`src/rtl/arm_motion_sequencer.sv`:
```
// rtl/arm_motion_sequencer.sv - slew-limited pose playback / live-follow sequencer for the X/Y/Z servo targets
module arm_motion_sequencer #(
    parameter int DATA_WIDTH    = 30,
    parameter int ADDRESS_WIDTH = 4,
    parameter int NUM_POINTS    = 16,
    parameter int CLK_FREQ      = 50_000_000,
    parameter int TICK_HZ       = 1000,
    parameter int MAX_STEP      = 4,
    parameter int DWELL_TICKS   = 500,
    parameter int HOME_POS      = 512
) (
    input  logic                     clk,
    input  logic                     rst,
    input  logic                     start,
    input  logic                     stop,
    input  logic                     select_source,
    output logic [ADDRESS_WIDTH-1:0] mem_addr,
    output logic                     mem_rd_en,
    input  logic [DATA_WIDTH-1:0]    mem_data,
    input  logic [9:0]               accel_x,
    input  logic [9:0]               accel_y,
    input  logic [9:0]               accel_z,
    output logic [9:0]               x_out,
    output logic [9:0]               y_out,
    output logic [9:0]               z_out,
    output logic                     busy,
    output logic                     done,
    output logic [2:0]               state_dbg
);
    localparam int TICK_DIV = CLK_FREQ / TICK_HZ;
    localparam int TW = (TICK_DIV > 1) ? $clog2(TICK_DIV) : 1;
    localparam int DW = (DWELL_TICKS > 0) ? $clog2(DWELL_TICKS + 1) : 1;
    localparam logic signed [11:0] STEP_S = 12'(MAX_STEP);
    localparam logic [9:0]         STEP_U = 10'(MAX_STEP);
    localparam logic [9:0]         HOME   = 10'(HOME_POS);

    typedef enum logic [2:0] {
        S_IDLE  = 3'd0,
        S_FETCH = 3'd1,
        S_WAIT  = 3'd2,
        S_RAMP  = 3'd3,
        S_DWELL = 3'd4,
        S_DONE  = 3'd5,
        S_LIVE  = 3'd6
    } state_t;

    state_t            state, next_state;
    logic [TW-1:0]     tick_cnt;
    logic              tick;
    logic [DW-1:0]     dwell_cnt;
    logic [9:0]        tgt_x, tgt_y, tgt_z;
    logic [9:0]        eff_x, eff_y, eff_z;
    logic              abort, at_target, dwell_done, last_point, slew_en;

    // One slew step; stepping toward an in-range target can never leave 0..1023.
    function automatic logic [9:0] slew(input logic [9:0] cur, input logic [9:0] tgt);
        logic signed [11:0] diff;
        diff = $signed({2'b00, tgt}) - $signed({2'b00, cur});
        if (diff > STEP_S)
            slew = cur + STEP_U;
        else if (diff < -STEP_S)
            slew = cur - STEP_U;
        else
            slew = tgt;
    endfunction

    assign tick       = (tick_cnt == TW'(TICK_DIV - 1));
    assign abort      = stop | select_source;
    assign at_target  = (x_out == tgt_x) && (y_out == tgt_y) && (z_out == tgt_z);
    assign dwell_done = (dwell_cnt == DW'(DWELL_TICKS));
    assign last_point = (mem_addr == ADDRESS_WIDTH'(NUM_POINTS - 1));
    assign slew_en    = tick && (((state == S_RAMP) && !abort) ||
                                 ((state == S_LIVE) && select_source));

    // Live mode follows the accelerometer without a cycle of target lag.
    assign eff_x = (state == S_LIVE) ? accel_x : tgt_x;
    assign eff_y = (state == S_LIVE) ? accel_y : tgt_y;
    assign eff_z = (state == S_LIVE) ? accel_z : tgt_z;

    always_ff @(posedge clk) begin
        if (rst)
            state <= S_IDLE;
        else
            state <= next_state;
    end

    always_comb begin
        next_state = state;
        case (state)
            S_IDLE: begin
                if (select_source)
                    next_state = S_LIVE;
                else if (start && !stop)
                    next_state = S_FETCH;
            end
            S_FETCH: next_state = abort ? S_IDLE : S_WAIT;
            S_WAIT:  next_state = abort ? S_IDLE : S_RAMP;
            S_RAMP: begin
                if (abort)
                    next_state = S_IDLE;
                else if (at_target)
                    next_state = S_DWELL;
            end
            S_DWELL: begin
                if (abort)
                    next_state = S_IDLE;
                else if (dwell_done)
                    next_state = last_point ? S_DONE : S_FETCH;
            end
            S_DONE:  next_state = S_IDLE;
            S_LIVE: begin
                if (!select_source)
                    next_state = S_IDLE;
            end
            default: next_state = S_IDLE;
        endcase
    end

    always_comb begin
        mem_rd_en = (state == S_FETCH);
        done      = (state == S_DONE);
        busy      = (state == S_FETCH) || (state == S_WAIT) || (state == S_RAMP) ||
                    (state == S_DWELL) || (state == S_LIVE);
        state_dbg = state;
    end

    always_ff @(posedge clk) begin
        if (rst) begin
            tick_cnt  <= '0;
            dwell_cnt <= '0;
            mem_addr  <= '0;
            tgt_x     <= HOME;
            tgt_y     <= HOME;
            tgt_z     <= HOME;
            x_out     <= HOME;
            y_out     <= HOME;
            z_out     <= HOME;
        end else begin
            tick_cnt <= tick ? '0 : tick_cnt + TW'(1);

            if ((state == S_IDLE) && (next_state == S_FETCH))
                mem_addr <= '0;
            else if ((state == S_DWELL) && (next_state == S_FETCH))
                mem_addr <= mem_addr + ADDRESS_WIDTH'(1);

            if ((state == S_WAIT) && (next_state == S_RAMP)) begin
                tgt_x <= mem_data[29:20];
                tgt_y <= mem_data[19:10];
                tgt_z <= mem_data[9:0];
            end else if (state == S_LIVE) begin
                tgt_x <= accel_x;
                tgt_y <= accel_y;
                tgt_z <= accel_z;
            end

            if ((state == S_RAMP) && (next_state == S_DWELL))
                dwell_cnt <= '0;
            else if ((state == S_DWELL) && tick && !dwell_done)
                dwell_cnt <= dwell_cnt + DW'(1);

            if (slew_en) begin
                x_out <= slew(x_out, eff_x);
                y_out <= slew(y_out, eff_y);
                z_out <= slew(z_out, eff_z);
            end
        end
    end
endmodule

```
`config.mk`:
```
export PLATFORM = ihp-sg13g2
export DESIGN_NAME = arm_motion_sequencer
export DESIGN_NICKNAME = d
export VERILOG_FILES = /design/src/rtl/arm_motion_sequencer.sv
export SDC_FILE = /design/constraint.sdc
export NUM_CORES = 1
export LEC_CHECK = 0
export CAP_MARGIN = 10
export CORE_MARGIN = 22
export CORE_UTILIZATION = 65
export CTS_BUF_LIST = sg13g2_buf_16
export DETAILED_ROUTE_END_ITERATION = 10
export DONT_BUFFER_PORTS = 1
export PLACE_DENSITY = 0.83
export RECOVER_POWER = 25
export SYNTH_ARGS = -nofsm -noshare
export SYNTH_HDL_FRONTEND = slang
export SYNTH_SLANG_ARGS = --single-unit
```
`constraint.sdc`:
```
create_clock -name clk -period 3 [get_ports clk]
set_clock_uncertainty 0.05 [all_clocks]
set_input_delay 0.15 -clock clk [delete_from_list [all_inputs] [get_ports clk]]
set_output_delay 0.15 -clock clk [all_outputs]
set_load 0.02 [all_outputs]
```
# After elaboration in Yosys (flattened, before gate mapping)
# Index checks and enable logic that the tools add are counted.
[op_classes]
addsub = 12
n_mul = 0
div_mod_pow = 0
n_lt_le_gt_ge = 6
n_eq_ne = 15
n_shift = 0
n_mux = 23
n_bitwise = 1
n_reduce_logical = 24
[ops]
columns = ["operator", "count"]
rows = [
  ["10-bit 2-to-1 mux", 12],
  ["11-bit by 4-bit greater-than comparator with 1-bit output (second input constant)", 3],
  ["11-bit by 3-bit < comparator with 1-bit output (second input constant)", 3],
  ["10-bit by 10-bit subtractor with 11-bit output", 3],
  ["10-bit by 3-bit adder with 10-bit output (second input constant)", 3],
  ["10-bit == test", 3],
  ["10-bit by 3-bit subtractor with 10-bit output (second input constant)", 3],
  ["3-bit 2-to-1 mux", 8],
  ["3-bit one-hot mux with 6 select lines", 1],
  ["16-bit by 1-bit adder with 16-bit output (second input constant)", 1],
  ["16-bit == test (second input constant)", 1],
  ["3-bit == test (second input constant)", 4],
  ["1-bit logical AND", 12],
  ["9-bit by 1-bit adder with 9-bit output (second input constant)", 1],
  ["3-bit by 2-bit == test with 1-bit output (second input constant)", 3],
  ["9-bit == test (second input constant)", 1],
  ["3-bit by 1-bit == test with 1-bit output (second input constant)", 2],
  ["2-bit OR reduction", 3],
  ["1-bit logical OR", 5],
  ["4-bit by 1-bit adder with 4-bit output (second input constant)", 1],
  ["4-bit == test (second input constant)", 1],
  ["2-bit 2-to-1 mux", 2],
  ["1-bit logical NOT", 3],
  ["3-bit logical NOT", 1],
  ["1-bit OR", 1],
]
[totals]
ff_bits = 92
latch_bits = 0
mem_bits_rw = 0
mem_bits_ro = 0
in_bits = 65
output_inout_bits = 40
word_cells = 91
n_memories = 0

# Logic depth before layout (Yosys ltp)
# Gate-level depths: netlist (run 1).
[depth]
depth_word = 9
ltp_mapped = 21
mapped_depth_nobuf = 12

# Worst setup path after synthesis (run 1)
# No wires, ideal clock.
[synth_path]
kind = "reg-to-reg"
from = "register state[1], in the netlist state_dbg[1]"
to = "register x_out[9]"
setup_time_ns = 0.119
arrival_ns = 2.358
path_slack_ns = 0.473
stages_incl_launch_ff = 20
path_buffers = 7
synth_period_minus_slack_ns = 2.527
cell_sequence = "dfrbpq_1 buf_8 nand3b_1 buf_4 buf_16 buf_8 mux2_1 buf_1 xnor2_1 nand3b_1 buf_2 a21oi_1 nand3_1 a221oi_1 nand3_1 a22oi_1 buf_4 nand2_1 or4_1 a21o_1"
[synth_via]
elab_chain_cells = 6
[synth_rtl]
columns = ["element", "line", "source"]
rows = [
  ["start: declaration", "47", "state_t state, next_state;"],
  ["start signal: assignment", "84", "state <= next_state;"],
  ["3-bit == test", "73, 76", ""],
  ["10-bit 2-to-1 mux", "n/a", ""],
  ["10-bit by 10-bit subtractor with 11-bit output", "58", "diff = $signed({2'b00, tgt}) - $signed({2'b00, cur});"],
  ["11-bit by 3-bit < comparator with 1-bit output", "61", "else if (diff < -STEP_S)"],
  ["10-bit 2-to-1 mux", "61", ""],
  ["10-bit 2-to-1 mux", "59", "if (diff > STEP_S)"],
  ["end signal: assignment", "162", "x_out <= slew(x_out, eff_x);"],
  ["end: declaration", "23", "output logic [9:0] x_out,"],
]
# Parallel ways exist; a longest one is shown, timed or not.
# A chain may end at the register's enable or synchronous reset.

# Final worst setup path (run 1)
[layout_path]
from = "register state[2], in the netlist state_dbg[2]"
to = "register y_out[1]"
[layout_via]
elab_chain_cells = 6
[layout_rtl]
columns = ["element", "line", "source"]
rows = [
  ["3-bit == test", "73, 77", ""],
  ["10-bit 2-to-1 mux", "n/a", ""],
  ["10-bit by 10-bit subtractor with 11-bit output", "58", ""],
  ["11-bit by 3-bit < comparator with 1-bit output", "61", ""],
  ["10-bit 2-to-1 mux", "61", ""],
  ["10-bit 2-to-1 mux", "59", ""],
  ["end signal: assignment", "163", "y_out <= slew(y_out, eff_y);"],
  ["end: declaration", "24", "output logic [9:0] y_out,"],
]
# Parallel ways exist; a longest one is shown, timed or not.

==> metrics.csv, run 1 <==
metric;value;unit
outcome;complete, but fails checks;
violated checks;max-fanout violations;
largest fanout on the critical path;7;
die width;203;µm
First DRT Iteration DRCs;757;
Syn Inst Count;1305;
vias per inst;6.82;
share of cells above drive strength 1;0.0388;
Clk Latency, worst-skew pair;230;ps
final WL;40800;µm
data arrival time of the worst path;3000;ps
Starting Density;0.668;
vias;10029;
fmax;340;MHz
CTS tree;built;
initial antenna violation count;0;
htree depth;4;
fin util;0.750;
Syn. warnings;1;
CP startpoint kind;register;
Reg2Reg Depth;16;
Worst path depth;16;
kind of cell adding the most delay to the critical path;simple AND/OR/NAND/NOR gates;
P_leak;485;nW
Die Area;41300;µm²
Fill cells;1146;
biggest cell delay along the critical path;250;ps
CP bufs+invs;4;
RR Endpoint;y_out[1];
Tmin final;2940;ps
setup TNS;0;ps
CTS buffer count;17;
Root Buffer;buf_16;
Final nets;1533;
Setup WS post-layout;61.4;ps
DRC errors left;0;
crit path from;state_dbg[2];
first-pass GRT wire length;60800;µm
GRT Overall Usage;0.125;
DRT Pass-1 Iters;4;
row cnt;41;
max-fanout violation count;1;
worst min path class;input port to register;
slowest CP cell;mux2_1;
post-route ant nets;0;
fin. max-slew vios;0;
# Taps;0;
DP HPWL;30600;µm
Seq/Total Area, Yosys;0.274;
largest net degree at the start of global routing;27;
WL/cell;27.8;µm
PwrDens;189;nW/µm²
r2r setup slk;60;ps
Yosys cell types;35;
GP Congestion;0.553;
vias in the first global route;9220;
total power;3.50;mW
Critical path destination;y_out[1];
height of the chip;203;µm
reg2reg start;state_dbg[2];
Max IR drop VDD;0.0171;V
Worst-path clk slew;30;ps
Max clock buf depth;2;
synthesized area per cell;12.6;µm²
Max-slew headroom;0.829;
post-place setup slack;37.2;ps
crit end category;register;
FF+latch count, synth;92;
area growth from synthesis to layout;12.3;%
I/O Pins;105;
final period utilization;0.980;
diode count;0;
Hold Violations, Final;0;
post-synthesis cell area;16500;µm²
Final Setup Violations;0;
CP required;3060;ps
worst setup path category;register to register;
CP Cell Sequence;nand3b_1 > buf_8 > buf_1 > buf_1 > mux2_1 > xnor2_1 > buf_1 > nand2_1 > mux2_1 > a221oi_1 > nand3_1 > o21ai_1 > a21o_2 > and2_1 > nand3_1 > mux2_1;
GRT overflow;0;
maxcap violations;0;
# port buffers;0;
Worst-Margin Slew;428;ps
Core ar.;24600;µm²
clk sinks;92;
-- where the power goes --
group | internal [mW] | switching [mW]
Clock | 0.821 | 0.408
Sequential | 1.69 | 0.0173
Combinational | 0.227 | 0.337
Total | 2.73 | 0.762
-- metrics by stage --
stage	std cells	hold WS (ps)	area [µm²]
4_1_cts	1421	1.08	17900
6_report	1470	22.1	18500
5_1_grt	1470	5.10	18500
3_5_place_dp	1382	208	16900
3_3_place_gp	1382	196	16900
2_1_floorplan	1396	217	17100
-- cells in the final DEF (no fill, tap or decap), types with 31 or more instances in the layout --
cell	instances
buf_1	119
a21oi_1	97
nand3_1	70
tiehi	92
dfrbpq_1	92
inv_1	74
nor3_1	52
o21ai_1	90
and2_1	44
mux2_1	53
xnor2_1	63
a21o_1	31
nand2_1	89
a221oi_1	39
nand2b_1	33
nor2_1	168
-- sequential cells by signal (all words and copies together) (netlist names) --
signal	flops
tgt_y	10
dwell_cnt	9
tgt_x	10
tick_cnt	16
state_dbg	3
z_out	10
mem_addr	4
x_out	10
tgt_z	10
y_out	10
-- area by class of cell --
cell class	instances	area, µm²	area share
Tie cell	92	668	0.0361
Inverter	70	381	0.0206
Timing Repair Buffer	165	1540	0.0836
Clock inverter	4	21.8	0.00118
Sequential cell	92	4510	0.244
Clock buffer	17	771	0.0417
Multi-Input combinational cell	1030	10600	0.573
-- worst min-delay path by stage --
| stage | from | end | slack (ps) | cells past startpoint |
|---|---|---|---|---|
| CTS | mem_data[14] | tgt_y[4] | 1 | 2 |
| global route | mem_data[3] | tgt_z[3] | 5 | 2 |
| detailed placement | rst | tgt_y[7] | 210 | 1 |
| finish | mem_data[3] | tgt_z[3] | 20 | 2 |
| floorplan | mem_data[16] | tgt_y[6] | 220 | 2 |
| global placement | rst | state_dbg[2] | 200 | 1 |
-- routing by layer --
layer / share of wire / track usage / vias up / routed length (µm)
Metal1: - / - / 4850 / -
Metal5: 0.0033 / 0 / - / 133
Metal4: 0.085 / 0.00994 / 19 / 3460
Metal3: 0.44 / 0.204 / 625 / 18200
Metal2: 0.47 / 0.297 / 4535 / 19100
-- synthesized netlist by cell type --
| cell | instances | share of area |
|---|---|---|
| and4_1 | 8 | 0.0071 |
| nand4_1 | 29 | 0.019 |
| or2_1 | 16 | 0.0088 |
| a221oi_1 | 39 | 0.034 |
| nor3_2 | 5 | 0.0050 |
| buf_1 | 78 | 0.034 |
| nand3_1 | 70 | 0.039 |
| nand2_1 | 91 | 0.040 |
| nor2_2 | 2 | 0.0013 |
| and2_1 | 44 | 0.024 |
| nor2b_1 | 22 | 0.012 |
| nand3b_1 | 9 | 0.0069 |
| or3_1 | 3 | 0.0023 |
| and4_2 | 1 | 0.00099 |
| buf_16 | 1 | 0.0028 |
| mux2_1 | 56 | 0.062 |
| inv_1 | 70 | 0.023 |
| a21oi_2 | 4 | 0.0035 |
| o21ai_1 | 90 | 0.050 |
| xor2_1 | 21 | 0.019 |
| dfrbpq_1 | 92 | 0.27 |
| a22oi_1 | 23 | 0.015 |
| and3_1 | 11 | 0.0085 |
| nor2_1 | 169 | 0.075 |
| buf_8 | 4 | 0.0057 |
| xnor2_1 | 63 | 0.056 |
| tiehi | 1 | 0.00044 |
| nand2b_1 | 33 | 0.018 |
| nor3_1 | 53 | 0.029 |
| a21o_1 | 32 | 0.025 |
| or4_1 | 8 | 0.0071 |
| a21oi_1 | 98 | 0.054 |
| buf_2 | 22 | 0.012 |
| buf_4 | 7 | 0.0062 |
| nor4_1 | 30 | 0.020 |
-- repair_timing --
item / 4_1_cts / 5_1_grt
resized for setup: 0 / 18
endpoints found under the hold margin: 25 / 10
hold buffers: 18 / 9
setup buffers: 0 / 32
endpoints found under the setup margin: 0 / 30
-- worst reg2reg max path: stages, from the launching register on --
cell      delay, ps
dfrbpq_1        230
nand3b_1        170
buf_8           120
buf_1           160
buf_1           160
mux2_1          250
xnor2_1         210
buf_1           120
nand2_1          60
mux2_1          120
a221oi_1        210
nand3_1         140
o21ai_1         170
a21o_2          170
and2_1          160
nand3_1         170
mux2_1          170
-- cell families (layout without fill, tap and decap cells) --
| group | count (synthesis) | count (layout) | synth area share |
|---|---|---|---|
| compound gates | 286 | 286 | 0.181 |
| xor+xnor | 84 | 84 | 0.0741 |
| buf+inv | 182 | 256 | 0.0843 |
| flops | 92 | 92 | 0.274 |
| mux | 56 | 56 | 0.0617 |
| other cells | 1 | 92 | 0.000441 |
| simple gates | 604 | 604 | 0.324 |
Power figures use the tool's default switching activity.
==> run 2: changes to the inputs <==
- CORE_ASPECT_RATIO: unset -> 1.1
- CTS_CLUSTER_DIAMETER: unset -> 40
==> run 2 against run 1 <==
  * The run still ends with max-fanout violations unresolved
  * Final cell count barely moved
  * Total power barely moved
  * Sequential cell count did not move
  * Register-to-register slack improved by 30 ps
  * Worst setup slack improved by 30 ps
  * Cell area fell by 0.11%
  * Critical path depth did not move
  * Hold slack improved by 3.8 ps
  * Sequential power barely moved
  * Utilization rose by 0.063 points
  * Clock power barely moved
  * Highest routed layer unchanged
==> metrics.csv, run 2 (same netlist as run 1, synthesis figures left out) <==
metric;value;unit
DP HPWL;30300;µm
largest fanout on the critical path;7;
DRT Pass-1 Iters;7;
vias;10079;
data arrival time of the worst path;2960;ps
WL/cell;27.5;µm
worst min path class;input port to register;
GP Congestion;0.552;
# port buffers;0;
crit end category;register;
area growth from synthesis to layout;12.2;%
violated checks;max-fanout violations;
maxcap violations;0;
Clk Latency, worst-skew pair;220;ps
setup TNS;0;ps
CTS buffer count;17;
die width;196;µm
initial antenna violation count;0;
first-pass GRT wire length;60600;µm
clk sinks;92;
share of cells above drive strength 1;0.0320;
CP Cell Sequence;nand3b_1 > buf_8 > buf_1 > mux2_1 > a221oi_1 > nand2_1 > o21ai_1 > buf_2 > o21ai_1 > buf_2 > a21oi_2 > or2_1 > a221oi_1 > nor3_2 > nand3_1 > mux2_1;
Setup WS post-layout;91.8;ps
# Taps;0;
storage element area;4510;µm²
GRT Overall Usage;0.125;
diode count;0;
Final nets;1534;
fin. max-slew vios;0;
htree depth;4;
First DRT Iteration DRCs;902;
Final Setup Violations;0;
post-route ant nets;0;
number of flip-flops in the largest register;16;
Starting Density;0.670;
Hold Violations, Final;0;
height of the chip;211;µm
slowest CP cell;a221oi_1;
Tmin final;2910;ps
largest net degree at the start of global routing;28;
outcome;complete, but fails checks;
GRT overflow;0;
row cnt;43;
CTS tree;built;
worst setup path category;register to register;
CP startpoint kind;register;
P_leak;484;nW
Max clock buf depth;2;
Fill cells;1145;
PwrDens;189;nW/µm²
fmax;344;MHz
Worst-path clk slew;30;ps
largest register by flop count;tick_cnt;
CP required;3060;ps
Max IR drop VDD;0.00314;V
Max-slew headroom;0.802;
final period utilization;0.969;
Die Area;41300;µm²
max-fanout violation count;1;
final WL;40400;µm
vias per inst;6.85;
DRC errors left;0;
area of the multi-input gates;10600;µm²
Core ar.;24600;µm²
Worst-Margin Slew;497;ps
commonest cells after routing, fill and taps aside;nor2_1 (168), buf_1 (120), a21oi_1 (97), dfrbpq_1 (92), tiehi (92);
Root Buffer;buf_16;
post-place setup slack;-23.5;ps
I/O Pins;105;
vias in the first global route;9105;
commonest non-fill, non-tap cell in the layout;nor2_1;
biggest cell delay along the critical path;260;ps
[run 2: cell types whose count changed in the layout (fill, tap and decap cells not counted)]
cell           delta
nand2_2           -2
a21o_1            +1
nor3_1            +1
mux2_1            +3
nor3_2            -1
buf_4             -5
buf_1             +1
a21o_2            -1
dlygate4sd3_1     +3
nand2_1           +2
mux2_2            -3
buf_2             +2
[run 2: final timing paths]
kind | start | end | slack [ps] | cells after the start
setup / recovery | state_dbg[2] | y_out[1] | 90 | 16
hold / removal | mem_data[8] | tgt_z[8] | 30 | 2
setup reg to reg | state_dbg[2] | y_out[1] | 90 | 16
hold reg to reg | tick_cnt[0] | tick_cnt[0] | 260 | 1
[run 2: stage by stage]
stage	hold WS, ps	std cells	area, µm²	total power [mW]	util
floorplan	217	1396	17100	2.12	-
global placement	180	1383	16900	2.17	0.686
detailed placement	191	1383	16900	2.18	0.686
CTS	6.78	1434	18100	3.44	0.738
global route	10.8	1471	18500	3.59	0.751
finish	25.9	1471	18500	3.49	0.751
[run 2: metal layers]
layer / track usage / part of all wire / up-vias / routed length, µm
Metal1: - / - / 4835 / -
Metal2: 0.315 / 0.48 / 4567 / 19300
Metal3: 0.193 / 0.42 / 657 / 17200
Metal4: 0.00796 / 0.094 / 20 / 3790
Metal5: 0 / 0.0050 / - / 200
[run 2: worst max-delay path: cells and delay by family (launching register included)]
kind / cells / cell delay (ps)
buffers and inverters: 4 / 520
and+or+nand+nor: 5 / 850
DFF: 1 / 230
muxes: 2 / 380
AOI/OAI and AO/OA: 5 / 770
[run 2: report_power, final]
part | switching [mW] | internal [mW]
sequential | 0.0169 | 1.69
combinational | 0.332 | 0.226
clock | 0.412 | 0.821
total | 0.761 | 2.73
[run 2: area by class of cell]
type | instances | share of cell area
clock buffer | 17 | 0.0418
multi-input combinational | 1030 | 0.572
sequential | 92 | 0.244
timing repair buffer | 166 | 0.0838
tie | 92 | 0.0362
inverter | 70 | 0.0206
clock inverter | 4 | 0.00118
[run 2: repair_timing]
| action | CTS | global route |
|---|---|---|
| setup endpoints to repair | 3 | 30 |
| pin swaps | 1 | 17 |
| hold buffers | 29 | 1 |
| resized for setup | 0 | 5 |
| setup buffers | 1 | 29 |
| hold endpoints to repair | 36 | 1 |
| cloned | 0 | 0 |
==> run 3: changes to the inputs <==
- clock period: 3 -> 3.2 ns (I/O delays scaled with it)
==> run 3 against run 2 <==
  * The flow still finishes with violations (max-fanout violations)
  * Clock power shrank 7%
  * Clock-buffer cell count stayed put
  * Final cell count is 1.9% lower
  * Highest routed layer unchanged
  * Die area unchanged
  * Critical path type unchanged
  * Combinational power is 9.1% lower
==> metrics.csv, run 3 (same netlist as run 1, synthesis figures left out) <==
metric;value;unit
outcome;complete, but fails checks;
violated checks;max-fanout violations;
vias per inst;6.86;
Final Setup Violations;0;
commonest non-fill, non-tap cell in the layout;nor2_1;
hold path start;select_source;
commonest cells after routing, fill and taps aside;nor2_1 (168), buf_1 (101), a21oi_1 (96), dfrbpq_1 (92), tiehi (92);
I/O Pins;105;
Hold EP;state_dbg[1];
final period utilization;0.964;
Starting Density;0.670;
GRT Overall Usage;0.122;
Tmin final;3080;ps
maxcap violations;0;
clk sinks;92;
DRT Pass-1 Iters;7;
post-route ant nets;0;
Clk Latency, worst-skew pair;230;ps
WL/cell;27.1;µm
vias;9905;
# port buffers;0;
# Taps;0;
share of cells above drive strength 1;0.0284;
Hold Slack;22.2;ps
DP HPWL;29600;µm
Core ar.;24600;µm²
First DRT Iteration DRCs;889;
Inst Count DP;1376;
Reg2Reg Depth;16;
CTS buffer count;17;
row cnt;43;
initial antenna violation count;0;
worst min path class;input port to register;
Max-slew headroom;0.826;
worst setup path category;register to register;
Worst-Margin Slew;436;ps
Worst-path clk slew;30;ps
largest fanout on the critical path;8;
CP required;3250;ps
fmax;324;MHz
data arrival time of the worst path;3130;ps
crit end category;register;
die width;196;µm
setup TNS;0;ps
GP Congestion;0.547;
hold path depth;2;
first-pass GRT wire length;59200;µm
CTS tree;built;
GR Metal4 Demand/Resource;0.00505;
Metal2 Usage GRT;0.310;
max-fanout violation count;1;
fin. max-slew vios;0;
Root Buffer;buf_16;
RR Endpoint;y_out[1];
largest register by flop count;tick_cnt;
height of the chip;211;µm
number of flip-flops in the largest register;16;
final WL;39100;µm
PwrDens;179;nW/µm²
reg2reg start;state_dbg[0];
DRC errors left;0;
Max clock buf depth;2;
global-route Metal3 utilization;0.189;
Final nets;1506;
CP startpoint kind;register;
vias in the first global route;8969;
htree depth;4;
r2r setup slk;120;ps
Hold Violations, Final;0;
final cell count without fillers;1443;
P_leak;483;nW
GRT overflow;0;
largest net degree at the start of global routing;21;
Max IR drop VDD;0.00350;V
GRT busiest layer;Metal2;
Die Area;41300;µm²
diode count;0;
area growth from synthesis to layout;10.7;%
run 3: through the flow:
| stage | power [mW] | setup WS (ps) | util | area [µm²] |
|---|---|---|---|---|
| after CTS | 3.23 | 116 | 0.731 | 18000 |
| after global placement | 2.04 | 255 | 0.684 | 16800 |
| after global routing | 3.36 | -5.08 | 0.741 | 18200 |
| final | 3.26 | 117 | 0.741 | 18200 |
| after detailed placement | 2.05 | 156 | 0.684 | 16800 |
| after floorplan | 1.99 | 673 | - | 17100 |
run 3: layout make-up:
type,instances,area (µm²)
Timing Repair Buffer,138,1290
Sequential cell,92,4510
Tie cell,92,668
Clock inverter,4,21.8
Multi-Input combinational cell,1030,10600
Fill cell,1221,6370
Clock buffer,17,771
Inverter,70,381
run 3: worst max-delay path by stage:
| stage | startpoint | to | slack [ps] | depth (start not counted) |
|---|---|---|---|---|
| detailed placement | state_dbg[0] | z_out[9] | 160 | 15 |
| finish | state_dbg[0] | y_out[1] | 120 | 16 |
| CTS | state_dbg[0] | z_out[9] | 120 | 15 |
| floorplan | state_dbg[1] | x_out[9] | 670 | 19 |
| global route | state_dbg[2] | z_out[4] | -5 | 16 |
| global placement | state_dbg[0] | x_out[5] | 260 | 17 |
run 3: timing repair:
action / in CTS / in global routing
setup buffers: 0 / 13
endpoints found under the setup margin: 0 / 27
hold buffers: 22 / 6
gates resized for setup: 0 / 5
hold endpoints to repair: 25 / 6
run 3: layer usage:
metal,up-vias,part of all wire,wire length (µm)
Metal1,4793,-,-
Metal2,4510,0.48,18800
Metal3,591,0.43,16900
Metal4,11,0.084,3280
Metal5,-,0.0016,63
run 3: power by group:
group          total [mW]  switching [mW]  internal [mW]
Sequential           1.60          0.0160           1.58
Clock                1.15           0.382          0.770
Combinational       0.507           0.308          0.199
Total                3.26           0.706           2.55
run 3: critical path, stage by stage (launching register included):
cell,delay (ps)
dfrbpq_1,250
nand3b_1,130
buf_8,100
buf_4,120
buf_1,160
nand3_1,110
nand4_1,110
nand3_1,310
o21ai_1,270
a221oi_1,180
buf_1,110
a21oi_2,110
or2_1,140
a221oi_1,140
nor3_2,250
nand3_1,230
mux2_1,180
